## config.mk

```make
export PLATFORM = ihp-sg13g2
export DESIGN_NAME = fetch_sequencer
export DESIGN_NICKNAME = d
export VERILOG_FILES = /design/src/rtl/fetch_sequencer_pkg.sv /design/src/rtl/fetch_sequencer_pc_counter.sv /design/src/rtl/fetch_sequencer.sv
export SDC_FILE = /design/constraint.sdc
export NUM_CORES = 1
export LEC_CHECK = 0
export BUFFER_PORTS_ARGS = -buffer_cell sg13g2_buf_4
export CAP_MARGIN = 20
export CORE_UTILIZATION = 51
export DETAILED_ROUTE_END_ITERATION = 8
export PLACE_DENSITY_LB_ADDON = 0.08
export SYNTH_ARGS = -nofsm -noshare
export SYNTH_HDL_FRONTEND = slang
export SYNTH_HIERARCHICAL = 1
export SYNTH_SLANG_ARGS = --single-unit
```

## constraint.sdc

```tcl
create_clock -name clk -period 1.4 [get_ports clk]
set_input_delay 0.14 -clock clk [delete_from_list [all_inputs] [get_ports clk]]
set_output_delay 0.14 -clock clk [all_outputs]
set_load 0.005 [all_outputs]
```

## src/rtl/fetch_sequencer_pkg.sv

```systemverilog
`default_nettype none
// ============================================================================
// Module      : fetch_sequencer_pkg
// Description : Shared definitions for the fetch sequencer and its decoder
//               neighbour: sequencer state encoding, instruction field
//               positions and the operand-consumption predicate.
// Revision    : 1.0 - initial release
// ============================================================================
package fetch_sequencer_pkg;

   // Sequencer phases
   typedef enum logic [1:0] {
      FETCH = 2'b00,
      EXEC  = 2'b01,
      HALT  = 2'b10
   } state_t;

   // Instruction field positions (shared with the decoder)
   localparam int         c_SRC_MSB = 5;
   localparam int         c_SRC_LSB = 4;
   localparam int         c_IDX_BIT = 0;
   localparam logic [1:0] c_SRC_MEM = 2'b00;

   // An instruction consumes the ROM byte after its opcode when it reads
   // memory in immediate (non-indexed) form.
   function automatic logic operand_used(input logic [7:0] ir);
      return (ir[c_SRC_MSB:c_SRC_LSB] == c_SRC_MEM) && !ir[c_IDX_BIT];
   endfunction

endpackage
`default_nettype wire

```

## src/rtl/fetch_sequencer_pc_counter.sv

```systemverilog
`default_nettype none
// ============================================================================
// Module      : fetch_sequencer_pc_counter
// Description : PC_WIDTH-bit program counter register. Asynchronous
//               active-low reset to RESET_PC, synchronous load and
//               increment; load has priority over increment. Increment
//               wraps modulo 2^PC_WIDTH.
// Ports       : clk        - system clock
//               resetBar   - asynchronous active-low reset
//               i_load     - load i_load_val this edge
//               i_inc      - increment this edge (ignored when i_load)
//               i_load_val - load value
//               o_pc       - current counter value
// Revision    : 1.0 - initial release
// ============================================================================
module fetch_sequencer_pc_counter #(
   parameter int PC_WIDTH = 8,
   parameter int RESET_PC = 0
) (
   input  logic                clk,
   input  logic                resetBar,
   input  logic                i_load,
   input  logic                i_inc,
   input  logic [PC_WIDTH-1:0] i_load_val,
   output logic [PC_WIDTH-1:0] o_pc
);

   localparam logic [PC_WIDTH-1:0] c_RESET_PC = PC_WIDTH'(RESET_PC);
   localparam logic [PC_WIDTH-1:0] c_ONE      = PC_WIDTH'(1);

   logic [PC_WIDTH-1:0] r_pc;

   always_ff @(posedge clk or negedge resetBar) begin
      if (!resetBar) begin
         r_pc <= c_RESET_PC;
      end else if (i_load) begin
         r_pc <= i_load_val;
      end else if (i_inc) begin
         r_pc <= r_pc + c_ONE;
      end
   end

   assign o_pc = r_pc;

endmodule
`default_nettype wire

```

## src/rtl/fetch_sequencer.sv

```systemverilog
`default_nettype none
// ============================================================================
// Module      : fetch_sequencer
// Description : Owns the program counter, instruction register and the
//               A-derived flags. Sequences every instruction through one
//               FETCH cycle and one EXEC cycle; a jump to the address of
//               the executing opcode enters HALT until reset.
// Ports       : clk       - system clock
//               resetBar  - asynchronous active-low reset
//               romData   - program ROM byte at romAddr
//               dbus      - data bus (jump target) in EXEC
//               doJump    - decoder jump decision (EXEC only)
//               loadA     - A written this EXEC cycle
//               aluCarry  - carry of value written to A
//               aluZero   - value written to A is zero
//               romAddr   - current PC
//               ir        - instruction register
//               flagCarry - registered carry flag
//               aIsZero   - registered zero flag of A
//               execPhase - high in EXEC
//               halted    - high after a jump-to-self
// Revision    : 1.0 - initial release
// ============================================================================
module fetch_sequencer
   import fetch_sequencer_pkg::*;
#(
   parameter int PC_WIDTH = 8,
   parameter int RESET_PC = 0
) (
   input  logic                clk,
   input  logic                resetBar,
   input  logic [7:0]          romData,
   input  logic [7:0]          dbus,
   input  logic                doJump,
   input  logic                loadA,
   input  logic                aluCarry,
   input  logic                aluZero,
   output logic [PC_WIDTH-1:0] romAddr,
   output logic [7:0]          ir,
   output logic                flagCarry,
   output logic                aIsZero,
   output logic                execPhase,
   output logic                halted
);

   localparam logic [PC_WIDTH-1:0] c_ONE = PC_WIDTH'(1);

   state_t              r_state;
   logic [7:0]          r_ir;
   logic                r_carry;
   logic                r_zero;
   logic                r_exec;
   logic                r_halted;

   logic [PC_WIDTH-1:0] w_pc;
   logic [PC_WIDTH-1:0] w_pc_m1;
   logic [PC_WIDTH-1:0] w_dbus_pc;
   logic                w_in_exec;
   logic                w_in_fetch;
   logic                w_operand;
   logic                w_load;
   logic                w_inc;
   logic                w_self_jump;

   assign w_in_exec  = (r_state == EXEC);
   assign w_in_fetch = (r_state == FETCH);
   assign w_operand  = operand_used(r_ir);
   assign w_dbus_pc  = PC_WIDTH'(dbus);

   // During EXEC the PC already points one past the opcode, so the opcode
   // address is pc-1 (wrapping at zero).
   assign w_pc_m1     = w_pc - c_ONE;
   assign w_self_jump = w_in_exec && doJump && (w_dbus_pc == w_pc_m1);

   // A jump replaces the operand skip; it never adds an extra increment.
   assign w_load = w_in_exec && doJump;
   assign w_inc  = w_in_fetch || (w_in_exec && !doJump && w_operand);

   fetch_sequencer_pc_counter #(
      .PC_WIDTH (PC_WIDTH),
      .RESET_PC (RESET_PC)
   ) u_pc_counter (
      .clk        (clk),
      .resetBar   (resetBar),
      .i_load     (w_load),
      .i_inc      (w_inc),
      .i_load_val (w_dbus_pc),
      .o_pc       (w_pc)
   );

   always_ff @(posedge clk or negedge resetBar) begin
      if (!resetBar) begin
         r_state  <= FETCH;
         r_ir     <= 8'h00;
         r_carry  <= 1'b0;
         r_zero   <= 1'b1;
         r_exec   <= 1'b0;
         r_halted <= 1'b0;
      end else begin
         case (r_state)
            FETCH: begin
               r_ir    <= romData;
               r_state <= EXEC;
               r_exec  <= 1'b1;
            end
            EXEC: begin
               // Flag update is independent of the jump decision.
               if (loadA) begin
                  r_carry <= aluCarry;
                  r_zero  <= aluZero;
               end
               r_exec <= 1'b0;
               if (w_self_jump) begin
                  r_halted <= 1'b1;
                  r_state  <= HALT;
               end else begin
                  r_state <= FETCH;
               end
            end
            HALT: begin
               r_state <= HALT;
            end
            default: begin
               r_state <= FETCH;
               r_exec  <= 1'b0;
            end
         endcase
      end
   end

   assign romAddr   = w_pc;
   assign ir        = r_ir;
   assign flagCarry = r_carry;
   assign aIsZero   = r_zero;
   assign execPhase = r_exec;
   assign halted    = r_halted;

endmodule
`default_nettype wire

```

* Yosys cells after proc, flatten, opt, wreduce, memory -nomap -nowiden
Cells that the tools add are included.
** Storage, ports and cells
- Register bits after elaboration :: 22
- Bits in latches :: 0
- Memory bits (writable) :: 0
- ROM bits :: 0
- Output and inout port bits :: 20
- Memories :: 0
** Operators by class
- Add/sub/neg operators :: 2
- $mul :: 0
- Divide/modulo/power cells :: 0
- Magnitude comparators :: 0
- Equality and inequality tests :: 3
- Shift operators :: 0
- Muxes and demuxes :: 5
- Bitwise operators :: 0
- Reductions and logical operators :: 13
** Operators with widths (count)
- two-way mux 8 bit :: 2
- adder 8 x 1 -> 8 bit (second input constant) :: 1
- equality test 8 bit :: 1
- subtractor 8 x 1 -> 8 bit (second input constant) :: 1
- case mux 2 bit (3 select lines) :: 1
- logical AND 1 bit :: 5
- logical NOT 2 bit :: 2
- AND reduction 2 bit :: 2
- equality test 2 x 1 -> 1 bit (second input constant) :: 1
- equality test 2 bit (second input constant) :: 1
- logical NOT 1 bit :: 2
- two-way mux 2 bit :: 1
- case mux 1 bit (2 select lines) :: 1
- nonzero test 2 bit :: 1
- logical OR 1 bit :: 1

* Logic depth before layout (Yosys ltp)
Gate-level depths: netlist of run 1.
- Depth in word-level cells :: 6
- Gate-level depth with buffers :: 6

* Cells and area by module
The synthesis of run 1 kept the hierarchy.
** Modules (own cells, without submodules)
- fetch_sequencer :: instances 1, cells each 68, area an instance 1359.0 µm²
- fetch_sequencer_pc_counter :: instances 1, cells each 51, area an instance 812.8 µm²

* Least setup slack after synthesis of run 1
Ideal clock, no wire load.
- Path kind :: flip-flop to flip-flop
- From :: register u_pc_counter.r_pc[0] (netlist: u_pc_counter/o_pc[0])
- To :: register r_halted (netlist: halted)
- Setup time :: 0.116 ns
- Arrival time :: 1.000 ns
- Data required time :: 1.284 ns
- Path slack :: 0.285 ns
- Cell stages (with the launch flop) :: 6
- Buffers on the path :: 0
- Cells stage by stage :: dfrbpq_1 > or4_1 > nor3_1 > mux2_1 > nor4_2 > or2_1
** Between the ends
- Word-level cells in the longest chain between the ends :: 4
** RTL lines
- start: declaration :: line fetch_sequencer_pc_counter.sv:31 : logic [PC_WIDTH-1:0] r_pc;
- start signal: assignment :: line fetch_sequencer_pc_counter.sv:35 : r_pc <= c_RESET_PC;
- start signal: assignment :: line fetch_sequencer_pc_counter.sv:37 : r_pc <= i_load_val;
- start signal: assignment :: line fetch_sequencer_pc_counter.sv:39 : r_pc <= r_pc + c_ONE;
- subtractor 8 x 1 -> 8 bit :: line fetch_sequencer.sv:72 : assign w_pc_m1 = w_pc - c_ONE;
- equality test 8 bit :: line fetch_sequencer.sv:73 : assign w_self_jump = w_in_exec && doJump && (w_dbus_pc == w_pc_m1);
- logical AND 1 bit :: line fetch_sequencer.sv:73
- AND reduction 2 bit (no source line)
- end signal: assignment :: line fetch_sequencer.sv:98 : r_halted <= 1'b0;
- end signal: assignment :: line fetch_sequencer.sv:114 : r_halted <= 1'b1;
- end: declaration :: line fetch_sequencer.sv:53 : logic r_halted;
Every way passes these cells.
A chain may end at the register's enable or synchronous reset.

* Final worst setup path of run 1
- From :: register r_ir[4] (netlist: ir[4])
- To :: register u_pc_counter.r_pc[7] (netlist: u_pc_counter/o_pc[7])
** Between the ends
- Word-level cells in the longest chain between the ends :: 5
** RTL lines
- start: declaration :: line fetch_sequencer.sv:49 : logic [7:0] r_ir;
- start signal: assignment :: line fetch_sequencer.sv:102 : r_ir <= romData;
- logical NOT 2 bit :: line fetch_sequencer_pkg.sv:27 : return (ir[c_SRC_MSB:c_SRC_LSB] == c_SRC_MEM) && !ir[c_IDX_BIT];
- logical AND 1 bit :: line fetch_sequencer_pkg.sv:27
- logical AND 1 bit :: line fetch_sequencer.sv:77 : assign w_inc = w_in_fetch || (w_in_exec && !doJump && w_operand);
- logical OR 1 bit :: line fetch_sequencer.sv:77
- net w_inc :: line fetch_sequencer.sv:62 : logic w_inc;
- nonzero test 2 bit (no source line)
The timed path passes the listed nets, and every way through them passes these cells.

==> summary.txt, run 1 <==
status = complete, no violations
mux cell area share after synthesis = 10.9%
Avg WL per Cell = 24.4 µm
Distinct cells, synth = 24
clock latency at the later pin of the worst-skew pair = 0.19 ns
CTS hold repair buffers = 0
syn_area_per_cell = 18.3 µm²
Slew @ Worst Pin = 0.235 ns
XOR/XNOR Fraction of Synth Area = 6.02%
proportion of power drawn by combinational gates = 39.0%
most common cell in the netlist = dfrbpq_1
Min-Delay Path Class = in2reg
post-synth top area share = 49.6%
# diodes = 0
switch share = 27.0%
fin. max-slew vios = 0
Metal3 WL = 1800 µm
Max VDD drop = 8.72 mV
ANT nets after route = 0
number of fill cells in the layout = 180
final setup vio count = 0
FF-to-FF setup slack = 0.15 ns
Mapped Nets = 141
Max-Cap Viols = 0
Critical Path Fanout Max = 6
Final Wtd Congestion = 0.508
Area Overhead vs Synth = 33.2%
Num CTS Buffers = 5
Initial Util = 55.4%
Fmax achieved = 803 MHz
sequential share of power = 52.3%
share of cells above drive strength 1 = 29.4%
site row count = 16
initial antenna violation count = 0
Cells after Synth = 119
Finished Cell Area = 0.00289 mm²
Root Buffer = buf_2
post-DP HPWL = 3620 µm
placed inst area = 0.00284 mm²
Metal4 routed WL = 100 µm
Clock transition at path regs = 0.07 ns
total leakage power = 0.0855 µW
Die X = 100 µm
final wirelength = 4320 µm
post-synthesis compound-gate area fraction = 6.43%
area of the multi-input gates = 0.00104 mm²
Port Buffers = 41
Storage cell area = 0.00108 mm²
Pint = 1730 µW
first-pass GRT wire length = 7010 µm
synthesized-area fraction occupied by and/or/nand/nor cells = 24.7%
sequential share of the synthesized area = 49.6%
vias in the first global route = 1083
DRC viols = 0
Syn. warnings = 4
largest family of logic cells by synthesized area = simple AND/OR/NAND/NOR gates
FF+latch count, synth = 22
Vias/cell = 5.80
Register-to-Register Path Depth = 6
final net count = 199
Starting DRT DRC Count = 113
Area contributors post-synth = dfrbpq_1, mux2_1, nor2b_1, nand2_1, or4_1
CP Launch Type = flip-flop
H-Tree Depth = 2
RSZ-0062 raised after global routing = no
clock buffer depth = 2
crit end category = flip-flop
final hold vios = 0
Clock power frac = 8.6%
first-pass iteration count of the detailed router = 4
wl on Metal2 = 2420 µm
Synth area leader = dfrbpq_1
num ports = 42
CTS tree = built
GRT Util Overall = 6.65%
DIE AREA = 0.0101 mm²
TAP cells = 0
vias post-DR = 1027
number of gates resized after cts = 0
total clock sinks = 22
Setup CP Type = reg2reg
power density cells = 819 mW/mm²
fin crit period = 1.25 ns
worst clock skew = 0.00629 ns
Switch Pwr = 639 µW
Mapped Area = 0.00217 mm²
DIE HEIGHT = 100 µm
global route overflow = 0
critical path arrival = 1.32 ns
top post-synthesis cells by count = dfrbpq_1, mux2_1, nand2_1, nor2b_1, o21ai_1
Critical Path RT = 1.47 ns
max-fanout violation count = 0
largest net degree at the start of global routing = 9
postcts setup bufs = 0
Setup Total Neg Slack = 0 ns
core area = 0.00392 mm²
Max-slew headroom = 90.6%
final worst-path cycle share = 89.0%
cell depth of the worst hold path = 3
Post-synth top flop = dfrbpq_1
final cells by class:
cell class	count	share of cell area [%]
inverters	3	0.564
clock buffers	5	1.57
multi-input cells	90	36.1
clock inverters	2	0.376
repair buffers	55	24.2
flip-flops and latches	22	37.2
kinds of logic (layout without fill, tap and decap cells):
group | count (synthesis) | count (layout)
flops | 22 | 22
buf+inv | 7 | 65
simple gates | 54 | 54
mux | 13 | 13
compound gates | 14 | 14
xor+xnor | 9 | 9
state kept, by name (all words and copies together), names as in the netlist:
register	cells
flagCarry	1
halted	1
execPhase	1
ir	8
r_state	2
aIsZero	1
u_pc_counter/o_pc	8
cells in the final DEF, fill, tap and decap left out, types with 3 or more instances in the layout:
cell / count
buf_2: 7
dfrbpq_1: 22
nand3_1: 7
xor2_1: 5
o21ai_1: 9
inv_1: 5
buf_4: 41
mux2_1: 13
nor4_2: 3
nand2_1: 12
nand2b_1: 3
or4_1: 6
nor2b_1: 11
buf_1: 12
xnor2_1: 4
nor2_1: 4
per-stage QoR:
step	total power, µW	hold slack (ns)	setup slack, ns	std cells	utilization (%)
2_1_floorplan	1740	0.221	0.285	119	-
3_3_place_gp	2150	0.274	0.207	170	72.4
3_5_place_dp	2190	0.299	0.152	170	72.4
4_1_cts	2390	0.0977	0.159	177	73.8
5_1_grt	2520	0.0829	0.0876	177	73.8
6_report	2370	0.107	0.154	177	73.8
critical path, stage by stage, from the launching register on:
cell	delay, ns
dfrbpq_1	0.20
or4_1	0.21
a21oi_1	0.18
nand3_1	0.13
buf_1	0.14
or4_1	0.21
nand3_1	0.05
per-layer routing:
metal / global-route usage (%) / part of all wire (%) / vias to the layer above
Metal2: 18.1 / 56 / 450
Metal4: 0 / 2.3 / 0
Metal3: 9.57 / 42 / 23
Metal1: - / - / 554
Metal5: 0 / 0 / -
power groups by stage:
stage	combinational [µW]	clock [µW]	sequential, µW
after floorplan	456	0	1290
after global placement	904	0	1250
after detailed placement	934	0	1250
after CTS	937	211	1240
after global routing	1020	238	1270
final	925	205	1240
final timing paths:
check,start,end
setup / recovery,ir[4]$_DFFE_PN0P_,u_pc_counter/o_pc[7]$_DFFE_PN0P_
hold / removal,dbus[1],u_pc_counter/o_pc[1]$_DFFE_PN0P_
setup reg to reg,ir[4]$_DFFE_PN0P_,u_pc_counter/o_pc[7]$_DFFE_PN0P_
hold reg to reg,r_state[0]$_DFF_PN0_,execPhase$_DFFE_PN0N_
max in group asynchronous,resetBar,r_state[0]$_DFF_PN0_
min in group asynchronous,resetBar,u_pc_counter/o_pc[3]$_DFFE_PN0P_
Note: power is estimated with default switching activity, not from simulation.
==> run 2: changes to the inputs <==
Settings changed: CORE_AREA set to 18 18 81 84, CORE_UTILIZATION 51 to not set, CTS_BUF_LIST set to sg13g2_buf_4 sg13g2_buf_8, DIE_AREA set to 0 0 99 102.
Clock period 1.4 ns to 1.45 ns, I/O delays scaled along.
==> run 2 against run 1 <==
Net effect:
- sequential power about the same
- global-route usage fell by 0.15 points
- utilization down 1.1 points
- critical endpoint is now u_pc_counter/o_pc[4]$_DFFE_PN0P_
- critical path depth unchanged
- combinational power shrank 4.1%
- final cell count is the same
- worst setup slack better by 0.065 ns
- flip-flop and latch count is the same
- die area up 0.47%
- maximum frequency up 1.2%
- register-to-register slack improved by 0.07 ns
==> summary.txt, run 2 (synthesized netlist as in run 1, its figures left out) <==
status = complete, no violations
Starting DRT DRC Count = 87 (-23%)
Max VDD drop = 3.58 mV (-59%)
Max-Cap Viols = 0 (unchanged)
Vias/cell = 5.84 (+0.68%)
CP Buf/Inv Count = 1 (unchanged)
CP max-delay cell = or4_1
most common cell after layout, fill and taps aside = buf_4
CTS tree = built
CTS hold repair buffers = 0 (unchanged)
num ports = 42 (unchanged)
Area Overhead vs Synth = 34.3%
CP Launch Type = flip-flop
Min-Delay Path Class = in2reg
fin crit period = 1.23 ns (-0.0153 ns)
most frequent cells in the layout = buf_4, dfrbpq_1, buf_1
Critical Path, Cell by Cell = or4_1, a21oi_1, nand3_1, buf_1, or4_1, nand3_1
worst clock skew = 0.00312 ns (-0.00318 ns)
final wirelength = 4290 µm (-0.76%)
Max-slew headroom = 91.2% (+0.57 points)
initial antenna violation count = 0 (unchanged)
delay-heaviest family, CP = simple AND/OR/NAND/NOR gates
TAP cells = 0 (unchanged)
dpl ws = 0.228 ns (+0.0760 ns)
max-fanout violation count = 0 (unchanged)
fin. max-slew vios = 0 (unchanged)
DRC viols = 0 (unchanged)
DIE AREA = 0.0101 mm² (+0.47%)
post-route insts no fill = 177 (unchanged)
Slew @ Worst Pin = 0.220 ns (-0.0144 ns)
vias in the first global route = 1058 (-2.3%)
Avg WL per Cell = 24.2 µm (-0.76%)
crit end category = flip-flop
RSZ-0062 raised after global routing = no
clock buffer depth = 2 (unchanged)
final net count = 199 (unchanged)
share of cells above drive strength 1 = 28.2% (-1.1 points)
critical path arrival = 1.30 ns (-0.02 ns)
first-pass GRT wire length = 7030 µm (+0.31%)
number of gates resized after cts = 0 (unchanged)
largest net degree at the start of global routing = 9 (unchanged)
Fmax achieved = 813 MHz (+1.2%)
Placed Cells = 170 (unchanged)
Critical Path Fanout Max = 5 (-1)
vias post-DR = 1034 (+0.68%)
DIE HEIGHT = 102 µm (+1.7%)
# diodes = 0 (unchanged)
Die X = 99 µm (-1.3%)
post-DP HPWL = 3630 µm (+0.24%)
Clock transition at path regs = 0.04 ns (-0.03 ns)
Num CTS Buffers = 5 (unchanged)
first-pass iteration count of the detailed router = 5 (+1)
worst setup margin = 0.220 ns (+0.0653 ns)
postcts setup bufs = 0 (unchanged)
crit-path max cell delay = 0.20 ns (about the same)
core area = 0.00401 mm² (+2.3%)
final setup vio count = 0 (unchanged)
Root Buffer = buf_4
Setup CP Type = reg2reg
H-Tree Depth = 2 (unchanged)
number of fill cells in the layout = 187 (+3.9%)
power density cells = 806 mW/mm² (-1.6%)
site row count = 17 (+1)
Critical Path RT = 1.52 ns (+0.05 ns)
Setup Total Neg Slack = 0 ns (unchanged)
final hold vios = 0 (unchanged)
Port Buffers = 41 (unchanged)
global route overflow = 0 (unchanged)
Initial Util = 54.2% (-1.3 points)
GRT Util Overall = 6.50% (-0.15 points)
clock latency at the later pin of the worst-skew pair = 0.19 ns (about the same)
total clock sinks = 22 (unchanged)
Final Wtd Congestion = 0.490 (-3.6%)
ANT nets after route = 0 (unchanged)
final worst-path cycle share = 84.9% (-4.1 points)
total leakage power = 0.0889 µW (+4.0%)
==> run 2: cell types whose count changed in the layout (fill, tap and decap cells not counted) <==
cell,before,now
buf_2,7,0
buf_1,12,14
buf_4,41,46
==> run 2: per-layer routing <==
layer	up-vias	GRT usage, %	routed length [µm]
Metal4	0	0	110
Metal2	456	17.2	2430
Metal1	558	-	-
Metal3	20	9.55	1750
Metal5	-	0	0
==> run 2: path summary, 6_finish.rpt <==
| check | from | to | slack [ns] | cells past startpoint |
|---|---|---|---|---|
| worst min-delay path | aluZero | aIsZero$_DFFE_PN1P_ | 0.12 | 2 |
| worst max register to register | ir[4]$_DFFE_PN0P_ | u_pc_counter/o_pc[4]$_DFFE_PN0P_ | 0.22 | 6 |
| max in group asynchronous | resetBar | u_pc_counter/o_pc[3]$_DFFE_PN0P_ | 1.03 | 2 |
| worst max-delay path | ir[4]$_DFFE_PN0P_ | u_pc_counter/o_pc[4]$_DFFE_PN0P_ | 0.22 | 6 |
| worst min register to register | r_state[0]$_DFF_PN0_ | execPhase$_DFFE_PN0N_ | 0.30 | 1 |
| min in group asynchronous | resetBar | ir[1]$_DFFE_PN0P_ | 0.14 | 1 |
==> run 2: worst register-to-register path: cells and delay by family (launching register included) <==
| family | cells | stage delay [ns] |
|---|---|---|
| AO/OA/AOI/OAI | 1 | 0.18 |
| AND/OR/NAND/NOR | 4 | 0.60 |
| flip-flops | 1 | 0.19 |
| buffers and inverters | 1 | 0.14 |
==> run 2: power by group <==
part	internal, µW	switching (µW)
Sequential	1090	115
Clock	131	127
Combinational	509	378
Total	1730	620
==> run 2: area by class of cell <==
type | instances | area (µm²) | share of cell area [%]
Clock buffer | 5 | 72.6 | 2.49
Clock inverter | 2 | 10.9 | 0.373
Inverter | 3 | 16.3 | 0.560
Multi-Input combinational cell | 90 | 1040 | 35.8
Sequential cell | 22 | 1080 | 36.9
Timing Repair Buffer | 55 | 697 | 23.9
==> run 2: per-stage QoR <==
step	total power (µW)	hold slack, ns	utilization (%)	area [µm²]
floorplan	1680	0.226	-	2170
global placement	2080	0.273	70.7	2830
detailed placement	2110	0.283	70.7	2830
CTS	2370	0.110	72.8	2920
global route	2500	0.115	72.8	2920
finish	2350	0.118	72.8	2920
==> run 3: changes to the inputs <==
Settings changed: CORE_AREA 18 18 81 84 to not set, CORE_UTILIZATION set to 53, DIE_AREA 0 0 99 102 to not set.
Clock period 1.45 ns to 1.3 ns, I/O delays scaled along.
==> run 3 against run 2 <==
Net effect:
- utilization up 3.3 points
- register-to-register slack got worse by 0.13 ns
- first-iteration DRC count fell by 22%
==> summary.txt, run 3 (synthesized netlist as in run 1, its figures left out) <==
status = complete, no violations
DIE AREA = 0.00980 mm² (-2.9%)
total leakage power = 0.0803 µW (-9.7%)
Die X = 99.0 µm (about the same)
fin crit period = 1.21 ns (-0.0216 ns)
Placed Cells = 169 (-0.59%)
Port Buffers = 41 (unchanged)
most common cell after layout, fill and taps aside = buf_4
Clock transition at path regs = 0.04 ns (about the same)
CP Launch Type = flip-flop
H-Tree Depth = 2 (unchanged)
DIE HEIGHT = 99.0 µm (-2.9%)
Num CTS Buffers = 5 (unchanged)
CP max-delay cell = or4_1
CTS tree = built
# diodes = 0 (unchanged)
final net count = 198 (-0.50%)
Critical R2R Capture = u_pc_counter/o_pc[6]$_DFFE_PN0P_
critical path arrival = 1.28 ns (-0.02 ns)
Critical Path RT = 1.38 ns (-0.14 ns)
postcts setup bufs = 0 (unchanged)
power density cells = 908 mW/mm² (+13%)
clock latency at the later pin of the worst-skew pair = 0.20 ns (about the same)
Starting DRT DRC Count = 68 (-22%)
Final Wtd Congestion = 0.509 (+3.9%)
Critical Path, Cell by Cell = or4_1, a21oi_1, nand3_1, buf_1, or4_1, nand3_1
Hold Path End = aIsZero$_DFFE_PN1P_
num ports = 42 (unchanged)
Root Buffer = buf_4
first-pass GRT wire length = 6720 µm (-4.4%)
Slew @ Worst Pin = 0.228 ns (+0.00775 ns)
Hold Startpoint = aluZero
dpl ws = 0.0984 ns (-0.130 ns)
final setup vio count = 0 (unchanged)
TAP cells = 0 (unchanged)
final wirelength = 4390 µm (+2.3%)
crit-path max cell delay = 0.22 ns (+0.02 ns)
RSZ-0062 raised after global routing = no
share of cells above drive strength 1 = 29.5% (+1.3 points)
Area Overhead vs Synth = 34.2%
placed inst area = 0.00283 mm² (-0.13%)
clock buffer depth = 2 (unchanged)
GRT Util Overall = 6.62% (+0.12 points)
Setup CP Type = reg2reg
Max-Cap Viols = 0 (unchanged)
Min-Delay Path Class = in2reg
worst setup margin = 0.0912 ns (-0.128 ns)
delay-heaviest family, CP = simple AND/OR/NAND/NOR gates
FF-to-FF setup slack = 0.09 ns (-0.13 ns)
post-DP HPWL = 3610 µm (-0.42%)
crit end category = flip-flop
CP Buf/Inv Count = 1 (unchanged)
Initial Util = 56.7% (+2.5 points)
post-route insts no fill = 176 (-0.56%)
Max VDD drop = 6.91 mV (+93%)
number of fill cells in the layout = 166 (-11%)
CTS hold repair buffers = 0 (unchanged)
max-fanout violation count = 0 (unchanged)
final hold vios = 0 (unchanged)
Critical Path Fanout Max = 8 (+3)
worst clock skew = 0.00741 ns (+0.00429 ns)
first-pass iteration count of the detailed router = 4 (-1)
ANT nets after route = 0 (unchanged)
core area = 0.00383 mm² (-4.4%)
Setup Total Neg Slack = 0 ns (unchanged)
Vias/cell = 5.87 (+0.47%)
number of gates resized after cts = 0 (unchanged)
Max-slew headroom = 90.9% (-0.31 points)
largest net degree at the start of global routing = 9 (unchanged)
site row count = 16 (-1)
total clock sinks = 22 (unchanged)
RR Startpoint = ir[4]$_DFFE_PN0P_
vias in the first global route = 1057 (-0.095%)
final worst-path cycle share = 93.0% (+8.1 points)
Register-to-Register Path Depth = 6 (unchanged)
Finished Cell Area = 0.00291 mm² (-0.12%)
fin. max-slew vios = 0 (unchanged)
DRC viols = 0 (unchanged)
Avg WL per Cell = 24.9 µm (+2.9%)
global route overflow = 0 (unchanged)
cell depth of the worst hold path = 2 (unchanged)
initial antenna violation count = 0 (unchanged)
Fmax achieved = 827 MHz (+1.8%)
most frequent cells in the layout = buf_4, dfrbpq_1, mux2_1
vias post-DR = 1033 (-0.097%)
[run 3: cell count changes in the layout (fill, tap and decap cells not counted), sizes merged]
cell,change
buf,-1
[run 3: worst register-to-register path, stage delays in order, from the launching register on]
cell	delay, ns
dfrbpq_1	0.20
or4_1	0.20
a21oi_1	0.11
nand3_1	0.15
buf_1	0.17
or4_1	0.22
nand3_1	0.05
[run 3: area by class of cell]
| type | instances | area (µm²) | share of cell area (%) |
|---|---|---|---|
| flip-flops and latches | 22 | 1080 | 37.0 |
| repair buffers | 54 | 693 | 23.8 |
| clock buffers | 5 | 72.6 | 2.49 |
| inverters | 3 | 16.3 | 0.560 |
| multi-input cells | 90 | 1040 | 35.8 |
| clock inverters | 2 | 10.9 | 0.374 |
[run 3: how the worst max path moves through the flow]
stage / start / to / cells after the start
after floorplan: u_pc_counter/o_pc[0]$_DFFE_PN0P_ / halted$_DFFE_PN0P_ / 5
after global placement: doJump / u_pc_counter/o_pc[7]$_DFFE_PN0P_ / 7
after detailed placement: doJump / u_pc_counter/o_pc[6]$_DFFE_PN0P_ / 7
after CTS: ir[4]$_DFFE_PN0P_ / u_pc_counter/o_pc[6]$_DFFE_PN0P_ / 6
after global routing: ir[4]$_DFFE_PN0P_ / u_pc_counter/o_pc[6]$_DFFE_PN0P_ / 6
final: ir[4]$_DFFE_PN0P_ / u_pc_counter/o_pc[6]$_DFFE_PN0P_ / 6
[run 3: routing by layer]
layer / track usage, % / routed length, µm
Metal4: 0 / 60
Metal2: 17.9 / 2520
Metal5: 0 / 0
Metal3: 9.66 / 1810
[run 3: power breakdown]
group | total [µW] | switching (µW) | internal (µW)
Clock | 301 | 155 | 146
Sequential | 1340 | 126 | 1220
Combinational | 1000 | 429 | 574
[run 3: through the flow]
stage | util (%) | hold WS [ns] | power, µW
global route | 76.0 | 0.0775 | 2790
detailed placement | 73.9 | 0.278 | 2360
floorplan | - | 0.211 | 1880
CTS | 76.0 | 0.0839 | 2660
finish | 76.0 | 0.0881 | 2650
global placement | 73.9 | 0.272 | 2320
